File: src/rtl/pwr_seq_ctrl_multi.sv
// Multi-domain power-gating sequencer: one iso/ret/pse FSM per domain, with power-up
// serialised so at most one domain is ramping. Build with PWR_ACK_TIMEOUT_EN for ack timeouts.

module pwr_seq_dom #(
   parameter int DLY_W   = 8,
   parameter int DLY_CYC = 4,
   parameter int TO_CYC  = 64
) (
   input  logic clk,
   input  logic reset,
   input  logic sleep_req_i,
   input  logic pwr_ack_i,
   input  logic grant_i,
   output logic pse_o,
   output logic iso_o,
   output logic ret_o,
   output logic busy_o,
   output logic asleep_o,
   output logic err_o,
   output logic pup_o
);
   typedef enum logic [2:0] {S_ON, S_ISO, S_SAVE, S_PDN, S_OFF, S_PUP, S_RESTORE} state_t;

   localparam logic [DLY_W-1:0] DLY_LD = DLY_W'(DLY_CYC - 1);

   if (DLY_CYC < 1 || DLY_CYC > (2**DLY_W) - 1 || TO_CYC < 1) begin : g_bad_param
      $error("pwr_seq_dom: DLY_CYC/TO_CYC out of range");
   end

   state_t           state_q, state_d;
   logic [DLY_W-1:0] cnt_q, cnt_d;
   logic             err_q, err_d;
   logic             to_exp;
   logic             pse_q, iso_q, ret_q, busy_q, asleep_q;

`ifdef PWR_ACK_TIMEOUT_EN
   localparam int TO_W = $clog2(TO_CYC + 1);
   localparam logic [TO_W-1:0] TO_LD = TO_W'(TO_CYC - 1);
   logic [TO_W-1:0] to_q, to_d;
`endif

   always_comb begin
      state_d = state_q;
      err_d   = err_q;
`ifdef PWR_ACK_TIMEOUT_EN
      to_exp  = (to_q == '0);
`else
      to_exp  = 1'b0;
`endif
      case (state_q)
         S_ON:      if (sleep_req_i)              state_d = S_ISO;
         S_ISO:     if (cnt_q == '0)              state_d = S_SAVE;
         S_SAVE:    if (cnt_q == '0)              state_d = S_PDN;
         S_PDN:     if (!pwr_ack_i || to_exp)     state_d = S_OFF;
         S_OFF:     if (!sleep_req_i && grant_i)  state_d = S_PUP;
         S_PUP:     if (pwr_ack_i || to_exp)      state_d = S_RESTORE;
         S_RESTORE: if (cnt_q == '0)              state_d = S_ON;
         default:                                 state_d = S_ON;
      endcase
      // A timeout only counts as an error when the ack really never arrived.
      if ((state_q == S_PDN && pwr_ack_i && to_exp) || (state_q == S_PUP && !pwr_ack_i && to_exp))
         err_d = 1'b1;
      // Both counters reload on every state change, so each state sees a fresh count.
      cnt_d = (state_d != state_q) ? DLY_LD : ((cnt_q == '0) ? '0 : cnt_q - 1'b1);
`ifdef PWR_ACK_TIMEOUT_EN
      to_d  = (state_d != state_q) ? TO_LD : ((to_q == '0) ? '0 : to_q - 1'b1);
`endif
   end

   always_ff @(posedge clk) begin
      if (reset) begin
         state_q  <= S_ON;
         cnt_q    <= '0;
         err_q    <= 1'b0;
         pse_q    <= 1'b1;
         iso_q    <= 1'b0;
         ret_q    <= 1'b0;
         busy_q   <= 1'b0;
         asleep_q <= 1'b0;
      end else begin
         state_q  <= state_d;
         cnt_q    <= cnt_d;
         err_q    <= err_d;
         pse_q    <= !(state_d inside {S_PDN, S_OFF});
         iso_q    <= (state_d != S_ON);
         ret_q    <= (state_d inside {S_SAVE, S_PDN, S_OFF, S_PUP});
         busy_q   <= !(state_d inside {S_ON, S_OFF});
         asleep_q <= (state_d == S_OFF);
      end
   end

`ifdef PWR_ACK_TIMEOUT_EN
   always_ff @(posedge clk) begin
      if (reset) to_q <= '0;
      else       to_q <= to_d;
   end
   assign err_o = err_q;
`else
   assign err_o = 1'b0;
`endif

   assign pse_o    = pse_q;
   assign iso_o    = iso_q;
   assign ret_o    = ret_q;
   assign busy_o   = busy_q;
   assign asleep_o = asleep_q;
   assign pup_o    = (state_q == S_PUP);
endmodule

module pwr_seq_ctrl_multi #(
   parameter int N_DOM   = 4,
   parameter int DLY_W   = 8,
   parameter int DLY_CYC = 4,
   parameter int TO_CYC  = 64
) (
   input  logic             clk,
   input  logic             reset,
   input  logic [N_DOM-1:0] sleep_req,
   input  logic [N_DOM-1:0] pwr_ack,
   output logic [N_DOM-1:0] pse,
   output logic [N_DOM-1:0] iso,
   output logic [N_DOM-1:0] ret,
   output logic [N_DOM-1:0] busy,
   output logic [N_DOM-1:0] asleep,
   output logic [N_DOM-1:0] err
);
   if (N_DOM < 1 || N_DOM > 16) begin : g_bad_ndom
      $error("pwr_seq_ctrl_multi: N_DOM out of range");
   end

   logic [N_DOM-1:0] pup, grant;
   logic             taken;

   // Lowest-index OFF domain asking to wake gets the single PUP slot, and only if it is free.
   always_comb begin
      grant = '0;
      taken = 1'b0;
      for (int i = 0; i < N_DOM; i++) begin
         grant[i] = !(|pup) && !taken;
         taken    = taken | (asleep[i] & ~sleep_req[i]);
      end
   end

   for (genvar g = 0; g < N_DOM; g++) begin : g_dom
      pwr_seq_dom #(.DLY_W(DLY_W), .DLY_CYC(DLY_CYC), .TO_CYC(TO_CYC)) u_dom (
         .clk        (clk),
         .reset      (reset),
         .sleep_req_i(sleep_req[g]),
         .pwr_ack_i  (pwr_ack[g]),
         .grant_i    (grant[g]),
         .pse_o      (pse[g]),
         .iso_o      (iso[g]),
         .ret_o      (ret[g]),
         .busy_o     (busy[g]),
         .asleep_o   (asleep[g]),
         .err_o      (err[g]),
         .pup_o      (pup[g])
      );
   end
endmodule

File: config.mk
export PLATFORM = ihp-sg13g2
export DESIGN_NAME = pwr_seq_ctrl_multi
export DESIGN_NICKNAME = d
export VERILOG_FILES = /design/src/rtl/pwr_seq_ctrl_multi.sv
export SDC_FILE = /design/constraint.sdc
export NUM_CORES = 1
export LEC_CHECK = 0
export BUFFER_PORTS_ARGS = -buffer_cell sg13g2_buf_2
export CAP_MARGIN = 20
export CELL_PAD_IN_SITES_DETAIL_PLACEMENT = 1
export CELL_PAD_IN_SITES_GLOBAL_PLACEMENT = 1
export CORE_MARGIN = 20
export CORE_UTILIZATION = 51
export DETAILED_ROUTE_END_ITERATION = 10
export PLACE_DENSITY_LB_ADDON = 0.05
export SYNTH_ARGS = -nofsm -noshare
export SYNTH_HDL_FRONTEND = slang
export SYNTH_SLANG_ARGS = --single-unit
File: constraint.sdc
create_clock -name clk -period 3.5 [get_ports clk]
set_input_delay 0.7 -clock clk [delete_from_list [all_inputs] [get_ports clk]]
set_output_delay 0.7 -clock clk [all_outputs]
set_load 0.01 [all_outputs]
==> metrics.log, run 1 <==
INFO  metric globalRouteOverflowTotal = 0
INFO  metric cts-root-buf = buf_4
INFO  metric synth_area_leader_cell = dfrbpq_1
INFO  metric worst_hold_path.num_cells = 2
INFO  metric end_kind = flop
INFO  metric worstPathRequired = 3.71 ns
INFO  metric antenna_left = 0
INFO  metric synth-seq-cells = 64
INFO  metric cts.reportedPaths.clkPinSlew = 0.03 ns
INFO  metric grt_max_degree = 17
INFO  metric worst_r2r_path_depth = 5
INFO  metric timing.fmax = 688 MHz
INFO  metric max-slew-margin-rel = 84.1%
INFO  metric synthCells = 469
INFO  metric post_cts.resized_instances = 0
INFO  metric grt_pass1_vias = 3,316
INFO  metric crit_family = compound AO/OA/AOI/OAI gates
INFO  metric yosysMostFrequentCell = dfrbpq_1
INFO  metric rsz0062_at_grt = no
INFO  metric critical_path.n_buffers_inverters = 0
INFO  metric worstMarginPinSlew = 0.399 ns
INFO  metric timing.critical_path.slowest_stage_cell = o21ai_1
INFO  metric critical-path-max-stage-delay = 0.38 ns
INFO  metric synth-warning-count = 1
INFO  metric reg2reg_from = g_dom[1].u_dom.cnt_q[0]
INFO  metric cts.path.max_buffers = 2
INFO  metric taps = 0
INFO  metric post_drt_wl_per_cell = 23.0 microns
INFO  metric setup_viol = 0
INFO  metric rows = 30
INFO  metric finalCritPeriodShare = 41.6%
INFO  metric drive_gt1_share = 9.84%
INFO  metric die_width = 157 microns
INFO  metric finish.cell_count_without_fillers = 549
INFO  metric grtUsageTotal = 7.25%
INFO  metric mappedNetlistArea = 0.00699 sq mm
INFO  metric synth_seq_area_share = 44.9%
INFO  metric detail_route.iter0.violations = 243
INFO  metric drt_wl_total = 12.6 mm
INFO  metric cts_setup_buffers = 0
INFO  metric metal3WireLength = 5.00 mm
INFO  metric post_drt_via_cell_ratio = 5.95
INFO  metric area_of_the_die = 0.0247 sq mm
INFO  metric die_outline_height = 157 microns
INFO  metric aggregate_negative_setup_slack = 0 ns
INFO  metric p_leak = 320 nW
INFO  metric highest_layer = Metal4
INFO  metric synth_flop_cell = dfrbpq_1
INFO  metric crit_type = flop to flop
INFO  metric grt_antenna_before_repair = 0
INFO  metric numCtsBuffers = 17
INFO  metric total_power = 3.01 mW
INFO  metric hold_viol_final = 0
INFO  metric maxSlewViolCount = 0
INFO  metric synth_largest_type_area_fraction = 44.9%
INFO  metric timing.critical_path.cells = nor4_1 -> nand2_2 -> o21ai_1 -> a21oi_1 -> a21oi_1
INFO  metric antenna_cells_inserted = 0
INFO  metric drt-metal2-wl = 7.32 mm
INFO  metric finalHoldWorstSlack = 0.284 ns
INFO  metric area_growth = 11.5%
INFO  metric crit-reg2reg-capture = g_dom[1].u_dom.cnt_q[1]
INFO  metric synth.lib_cells_used.distinct = 35
INFO  metric worst_min_delay_path_endpoint = g_dom[0].u_dom.cnt_q[7]
INFO  metric crit_path_max_fanout = 8
INFO  metric failing_checks = fanout limit
INFO  metric grt_pass1_wl = 20.3 mm
INFO  metric holdCritPathClass = flop to flop
INFO  metric timing.max_cap.violations = 0
INFO  metric setup.worst_path.start_class = flop
INFO  metric metal4_wirelength = 312 microns
INFO  metric htreeDepth = 4
INFO  metric number_of_hold_buffers_added_after_cts = 0
INFO  metric filler_cells_inserted = 915
INFO  metric cts.sinks = 64
INFO  metric syn_area_per_cell = 14.9 sq um
INFO  metric utilization = 58.9%
INFO  metric timing.final.crit_period = 1.45 ns
INFO  metric worst_skew_pair.late_latency = 0.34 ns
INFO  metric clock_tree_from_tritoncts = built
INFO  metric vias = 3,268
INFO  metric worst_hold_startpoint = g_dom[0].u_dom.cnt_q[7]
INFO  metric fanout_violations = 1
INFO  metric crit_arrival = 1.67 ns
INFO  metric io_buffer_count = 29
INFO  metric outcome = complete, but fails checks
INFO  metric gp_routability_congestion = 0.478
INFO  metric clock_skew = 0.0133 ns
INFO  metric starting_density_of_the_core = 52.8%
INFO  metric netlist_top_cells_area = dfrbpq_1 45%, o21ai_1 5.3%, a21oi_1 5.1%, buf_1 4.5%, nor2_1 4.5%
INFO  metric drt-pass1-iter-count = 4
INFO  metric ff2ff_setup_slack = 2.05 ns
INFO  metric number_of_drc_violations_after_detailed_routing = 0
INFO  metric dp_cell_count = 532
INFO  metric max_ir_drop_vdd = 3.74 mV
INFO  metric post_synth_most_frequent_cells = 64 x dfrbpq_1, 43 x buf_1, 43 x nor2_1
INFO  metric num_io_pins = 34
INFO  metric post_detailed_placement_half_perimeter_wirelength = 9.68 mm
INFO  metric placeableCoreArea = 0.0132 sq mm
INFO  metric power_density = 387 mW/mm^2
INFO  metric crit_path_start = g_dom[1].u_dom.cnt_q[0]
INFO  metric seq_area = 0.00314 sq mm
INFO  metric multi_input_area = 0.00323 sq mm
INFO  metric critical_path.most_common_cell = a21oi_1
INFO  metric final_nets = 561
[per-stage QoR]
step / setup WS [ns] / cell area, sq um
final: 2.05 / 7790
after global routing: 1.93 / 7790
after CTS: 2.08 / 7790
after detailed placement: 1.80 / 7400
after global placement: 1.83 / 7400
after floorplan: 2.06 / 7470
[kinds of logic after synthesis]
family	count (synthesis)	synth area share, %
AND/OR/NAND/NOR	205	27.7
AO/OA/AOI/OAI	105	14.9
buffers and inverters	76	8.75
flip-flops	64	44.9
XOR/XNOR	15	3.12
multiplexers	2	0.519
other	2	0.208
[worst max-delay path by stage]
stage | cells past startpoint | endpoint
after floorplan | 6 | g_dom[2].u_dom.cnt_q[0]
after detailed placement | 6 | g_dom[2].u_dom.cnt_q[4]
final | 5 | g_dom[1].u_dom.cnt_q[1]
after global routing | 5 | g_dom[1].u_dom.cnt_q[1]
after global placement | 6 | g_dom[2].u_dom.cnt_q[4]
after CTS | 5 | g_dom[1].u_dom.cnt_q[1]
[routing by layer]
metal   GRT usage (%)  vias up
Metal3           10.3       58
Metal2           19.9     1466
Metal1              -     1744
Metal4              0        0
Metal5              0        -
[placed cells by master (no fill, tap or decap), types with 3 or more instances in the layout]
cell,instances
dfrbpq_1,64
tiehi,64
nor2_1,43
o21ai_1,41
a21oi_1,39
buf_2,29
nor3_1,25
nand2_1,24
buf_1,24
nand2b_1,21
inv_1,20
buf_8,16
nor2b_1,15
nor4_1,13
and2_1,12
a21o_1,11
xnor2_1,11
nand3b_1,9
nand3_1,9
a22oi_1,8
or2_1,8
nand4_1,7
nor4_2,5
or4_1,5
a221oi_1,5
xor2_1,4
tielo,4
and4_1,3
and3_1,3
[power breakdown]
group	total (mW)	internal [mW]	switching, mW
logic	1.04	0.441	0.602
clock network	0.550	0.344	0.206
registers	1.42	1.30	0.125
[cell type report]
class,count,area share (%)
multi-input cells,327,41.4
flip-flops and latches,64,40.2
tie cells,68,6.33
repair buffers,53,5.61
clock buffers,17,5.03
inverters,20,1.40
[flip-flops by register name (all words and copies together) (netlist names)]
register / cells
g_dom.u_dom.pse_o: 4
g_dom.u_dom.iso_o: 4
g_dom.u_dom.asleep_o: 4
g_dom.u_dom.ret_o: 4
g_dom.u_dom.cnt_q: 32
g_dom.u_dom.state_q: 12
g_dom.u_dom.busy_o: 4
[tightest hold or removal path: stages (launching register included)]
cell and delay, ns:
dfrbpq_1 0.18, inv_1 0.03, nor3_1 0.03
Power figures use the tool's default switching activity.
==> inputs of run 2 (changes only) <==
- CORE_UTILIZATION: 51 -> 43
- clock period: 3.5 -> 1.3 ns (I/O delays scaled with it)
==> run 2 against run 1 <==
The run still ends with fanout limit unresolved. First-iteration DRC count fell by 25%. Sequential share of layout area fell by 1.3 points. Register-to-register slack got worse by 2.0 ns. Largest cell class unchanged. Via count rose by 1.3%. Clock skew fell by 0.0048 ns. Non-clock buffer count rose by 30. Combinational power rose to 3.0 times the previous value. Final area rose by 3.3%. Fmax rose by 21%.
==> metrics.log, run 2 (synthesis gave the netlist of run 1 again) <==
INFO  metric htreeDepth = 4
INFO  metric area_of_the_die = 0.0280 sq mm
INFO  metric top_registers = g_dom.u_dom.cnt_q: 32 flops, g_dom.u_dom.state_q: 12 flops
INFO  metric timing.critical_path.cells = nand3b_1 -> nand4_1 -> or4_1 -> and2_1 -> a221oi_1
INFO  metric end_kind = flop
INFO  metric hold_viol_final = 0
INFO  metric crit_arrival = 1.39 ns
INFO  metric starting_density_of_the_core = 44.0%
INFO  metric antenna_left = 0
INFO  metric metal3WireLength = 5.25 mm
INFO  metric maxSlewViolCount = 0
INFO  metric grtUsageTotal = 6.73%
INFO  metric finalWorstSetupSlack = 0.0955 ns
INFO  metric critical-path-max-stage-delay = 0.32 ns
INFO  metric timing.max_cap.violations = 0
INFO  metric power_density = 1040 mW/mm^2
INFO  metric metal4_wirelength = 170 microns
INFO  metric globalRouteOverflowTotal = 0
INFO  metric drt-metal2-wl = 7.97 mm
INFO  metric grt_pass1_vias = 3,433
INFO  metric timing.fmax = 830 MHz
INFO  metric cts.path.max_buffers = 2
INFO  metric clock_skew = 0.00849 ns
INFO  metric failing_checks = fanout limit
INFO  metric worstPathRequired = 1.49 ns
INFO  metric number_of_hold_buffers_added_after_cts = 0
INFO  metric total_power = 8.34 mW
INFO  metric worstMarginPinSlew = 0.263 ns
INFO  metric vias = 3,309
INFO  metric drt_wl_total = 13.4 mm
INFO  metric finish.cell_count_without_fillers = 579
INFO  metric worst_skew_pair.late_latency = 0.34 ns
INFO  metric dp_cell_count = 557
INFO  metric pre_cts_slack = -0.00755 ns
INFO  metric timing.critical_path.slowest_stage_cell = or4_1
INFO  metric setup_viol = 0
INFO  metric antenna_cells_inserted = 0
INFO  metric post_drt_wl_per_cell = 23.2 microns
INFO  metric crit_path_max_fanout = 7
INFO  metric largest-register = g_dom.u_dom.cnt_q
INFO  metric post_detailed_placement_half_perimeter_wirelength = 10.5 mm
INFO  metric crit_family = simple AND/OR/NAND/NOR gates
INFO  metric setup.worst_path.start_class = flop
INFO  metric clock_tree_from_tritoncts = built
INFO  metric area_growth = 15.2%
INFO  metric io_buffer_count = 29
INFO  metric p_leak = 465 nW
INFO  metric cts-root-buf = buf_4
INFO  metric fanout_violations = 1
INFO  metric numCtsBuffers = 17
INFO  metric die_width = 167 microns
INFO  metric number_of_drc_violations_after_detailed_routing = 0
INFO  metric num_io_pins = 34
INFO  metric utilization = 50.7%
INFO  metric max_ir_drop_vdd = 6.42 mV
INFO  metric critical_path.n_buffers_inverters = 0
INFO  metric cts.sinks = 64
INFO  metric timing.final.crit_period = 1.20 ns
INFO  metric outcome = complete, but fails checks
INFO  metric drt-pass1-iter-count = 4
INFO  metric grt_max_degree = 17
INFO  metric cts.reportedPaths.clkPinSlew = 0.03 ns
INFO  metric most-common-layout-cells = 64 x dfrbpq_1, 64 x tiehi, 47 x buf_1, 43 x nor2_1, 41 x o21ai_1
INFO  metric drive_gt1_share = 11.1%
INFO  metric placeableCoreArea = 0.0159 sq mm
INFO  metric final_nets = 591
INFO  metric max-slew-margin-rel = 89.5%
INFO  metric gp_routability_congestion = 0.480
INFO  metric finalCritPeriodShare = 92.7%
INFO  metric rows = 33
INFO  metric grt_pass1_wl = 21.7 mm
INFO  metric grt_antenna_before_repair = 0
INFO  metric post_drt_via_cell_ratio = 5.72
INFO  metric die_outline_height = 167 microns
INFO  metric holdCritPathClass = primary input to flop
INFO  metric largest_register_ff_count = 32
INFO  metric taps = 0
INFO  metric filler_cells_inserted = 1,133
INFO  metric crit_type = flop to flop
INFO  metric detail_route.iter0.violations = 182
run 2: changes by cell type in the layout (fill, tap and decap cells not counted), sizes merged:
cell / delta
buf: +30
run 2: per-stage QoR:
| step | TNS (ns) | hold slack (ns) | instance area, sq um |
|---|---|---|---|
| final | 0 | 0.242 | 8050 |
| after CTS | 0 | 0.230 | 7980 |
| after global placement | 0 | 0.268 | 7590 |
| after detailed placement | -0.0127 | 0.269 | 7590 |
| after floorplan | 0 | 0.253 | 7470 |
| after global routing | -0.000176 | 0.228 | 8050 |
run 2: where the power goes:
group          total [mW]  internal (mW)  switching, mW
registers            3.79           3.49          0.297
clock network        1.48          0.926          0.553
logic                3.08           1.34           1.74
run 2: per-layer routing:
layer   global-route usage, %  share of wire [%]  vias to the layer above
Metal5                      0               0.21                        -
Metal4                      0                1.3                        2
Metal3                   9.43                 39                       35
Metal2                   18.6                 59                     1473
Metal1                      -                  -                     1799
run 2: repair_timing:
item                       CTS  global route
setup endpoints to repair    0             9
resized for setup            0             5
setup buffers                0             5
run 2: worst min-delay path: stages:
cell and delay (ns):
buf_2 0.09, a21oi_1 0.09, a21oi_1 0.05, nor2_1 0.04
run 2: final timing paths:
kind | start | endpoint | slack [ns] | depth (start not counted)
worst max-delay path | g_dom[3].u_dom.state_q[1] | g_dom[2].u_dom.cnt_q[0] | 0.1 | 5
worst min-delay path | pwr_ack[2] | g_dom[2].u_dom.ret_o | 0.24 | 4
worst max register to register | g_dom[3].u_dom.state_q[1] | g_dom[2].u_dom.cnt_q[0] | 0.1 | 5
worst min register to register | g_dom[1].u_dom.cnt_q[7] | g_dom[1].u_dom.cnt_q[7] | 0.28 | 2
run 2: area by class of cell:
type                    instances  area [sq um]  share of cell area (%)
clock buffers                  17           392                    4.87
multi-input cells             327          3250                    40.4
flip-flops and latches         64          3140                    39.0
tie cells                      68           494                    6.13
inverters                      20           109                    1.35
repair buffers                 83           668                    8.30
==> inputs of run 3 (changes only) <==
- RECOVER_POWER: not set -> 50
- SLEW_MARGIN: not set -> 5
==> run 3 against run 2 <==
The flow still finishes with violations (fanout limit). Clock power about the same. Clock skew about the same. Sequential cell count unchanged. Clock-buffer cell count unchanged. Worst setup slack better by 0.00064 ns. Critical path depth unchanged. Die area unchanged. Register-to-register slack about the same. Sequential share of layout area up 0.18 points. Sequential power about the same. Hold slack worse by 0.0032 ns. Core utilization down 0.23 points. Largest cell class unchanged. Largest power group unchanged.
==> metrics.log, run 3 (synthesis gave the netlist of run 1 again) <==
INFO  metric clock_skew = 0.00848 ns
INFO  metric worst_hold_path.num_cells = 4
INFO  metric max-slew-margin-rel = 89.5%
INFO  metric cts.path.max_buffers = 2
INFO  metric cts.sinks = 64
INFO  metric cts-root-buf = buf_4
INFO  metric htreeDepth = 4
INFO  metric worst_skew_pair.late_latency = 0.34 ns
INFO  metric rows = 33
INFO  metric most-common-layout-cells = 67 x buf_1, 64 x dfrbpq_1, 64 x tiehi, 43 x nor2_1, 41 x o21ai_1
INFO  metric final_nets = 591
INFO  metric utilization = 50.5%
INFO  metric seq_area = 0.00314 sq mm
INFO  metric worstMarginPinSlew = 0.263 ns
INFO  metric io_buffer_count = 29
INFO  metric setup_viol = 0
INFO  metric outcome = complete, but fails checks
INFO  metric final_common_cell = buf_1
INFO  metric post_drt_wl_per_cell = 23.1 microns
INFO  metric timing.max_cap.violations = 0
INFO  metric fanout_violations = 1
INFO  metric cts.reportedPaths.clkPinSlew = 0.03 ns
INFO  metric seq_power_share = 45.6%
INFO  metric grtUsageTotal = 6.73%
INFO  metric holdCritPathClass = primary input to flop
INFO  metric gp_routability_congestion = 0.480
INFO  metric grt_max_degree = 17
INFO  metric dp_cell_count = 557
INFO  metric end_kind = flop
INFO  metric die_width = 167 microns
INFO  metric post_drt_via_cell_ratio = 5.75
INFO  metric multi_input_area = 0.00325 sq mm
INFO  metric power_switching_share = 31.1%
INFO  metric failing_checks = fanout limit
INFO  metric finalCritPeriodShare = 92.6%
INFO  metric p_leak = 466 nW
INFO  metric largest-register = g_dom.u_dom.cnt_q
INFO  metric maxSlewViolCount = 0
INFO  metric crit_type = flop to flop
INFO  metric taps = 0
INFO  metric drt-pass1-iter-count = 5
INFO  metric filler_cells_inserted = 1,135
INFO  metric pre_cts_slack = -0.00755 ns
INFO  metric hold_viol_final = 0
INFO  metric antenna_left = 0
INFO  metric die_outline_height = 167 microns
INFO  metric pwr-share-clk = 17.8%
INFO  metric starting_density_of_the_core = 44.0%
INFO  metric aggregate_negative_setup_slack = 0 ns
INFO  metric finalWorstSetupSlack = 0.0961 ns
INFO  metric power.net_switching = 2.59 mW
INFO  metric globalRouteOverflowTotal = 0
INFO  metric detail_route.iter0.violations = 152
INFO  metric p_int = 5.73 mW
INFO  metric drive_gt1_share = 7.60%
INFO  metric post_detailed_placement_half_perimeter_wirelength = 10.5 mm
INFO  metric clock_tree_from_tritoncts = built
INFO  metric top_registers = g_dom.u_dom.cnt_q: 32 flops, g_dom.u_dom.state_q: 12 flops
INFO  metric pwr-share-comb = 36.6%
INFO  metric largest_register_ff_count = 32
INFO  metric grt_antenna_before_repair = 0
INFO  metric antenna_cells_inserted = 0
INFO  metric timing.final.crit_period = 1.20 ns
INFO  metric numCtsBuffers = 17
INFO  metric vias = 3,327
INFO  metric worstPathRequired = 1.49 ns
INFO  metric area_growth = 14.7%
INFO  metric setup.worst_path.start_class = flop
INFO  metric grt_pass1_vias = 3,433
INFO  metric power_density = 1040 mW/mm^2
INFO  metric num_io_pins = 34
INFO  metric max_ir_drop_vdd = 8.23 mV
INFO  metric worst_r2r_path_depth = 5
INFO  metric crit_path_max_fanout = 7
INFO  metric timing.fmax = 831 MHz
INFO  metric area_of_the_die = 0.0280 sq mm
INFO  metric drt_wl_total = 13.4 mm
INFO  metric grt_pass1_wl = 21.7 mm
INFO  metric crit_arrival = 1.39 ns
INFO  metric placeableCoreArea = 0.0159 sq mm
INFO  metric number_of_drc_violations_after_detailed_routing = 0
INFO  metric finish.cell_count_without_fillers = 579
## run 3: cell types whose count changed in the layout (fill, tap and decap cells not counted)
cell | previous run | this run
buf_2 | 36 | 16
buf_1 | 47 | 67
## run 3: final timing paths
path | end | from | slack (ns)
max | g_dom[2].u_dom.cnt_q[0] | g_dom[3].u_dom.state_q[1] | 0.1
min | g_dom[2].u_dom.ret_o | pwr_ack[2] | 0.24
max reg2reg | g_dom[2].u_dom.cnt_q[0] | g_dom[3].u_dom.state_q[1] | 0.1
min reg2reg | g_dom[1].u_dom.cnt_q[7] | g_dom[1].u_dom.cnt_q[7] | 0.28
## run 3: critical path: stages, from the launching register on
cell	delay, ns
dfrbpq_1	0.21
nand3b_1	0.10
nand4_1	0.16
or4_1	0.32
and2_1	0.12
a221oi_1	0.14
## run 3: layout make-up
class / count / share of cell area, %
clock buffer: 17 / 4.89
inverter: 20 / 1.36
tie: 68 / 6.16
timing repair buffer: 83 / 7.88
sequential: 64 / 39.1
multi-input combinational: 327 / 40.6
## run 3: repair_timing
item,in CTS,in global routing
gates resized for setup,0,5
hold buffers,0,0
setup buffers,0,5
setup endpoints to repair,0,9
## run 3: metal layers
metal | track usage [%] | wire [microns] | vias up
Metal1 | - | - | 1800
Metal4 | 0 | 197 | 0
Metal2 | 18.6 | 7930 | 1481
Metal3 | 9.43 | 5280 | 46
Metal5 | 0 | 0 | -
## run 3: metrics by stage
step	area, sq um	total power, mW	hold slack [ns]
detailed placement	7590	6.84	0.269
global route	8010	8.88	0.228
finish	8010	8.31	0.239
floorplan	7470	6.14	0.253
global placement	7590	6.72	0.268
CTS	7980	8.35	0.230
## run 3: power groups by stage
stage | clock network, mW | logic [mW] | registers, mW
global placement | 0 | 2.94 | 3.79
floorplan | 0 | 2.41 | 3.72
CTS | 1.52 | 3.05 | 3.78
finish | 1.48 | 3.04 | 3.79
global route | 1.60 | 3.44 | 3.84
detailed placement | 0 | 3.03 | 3.81
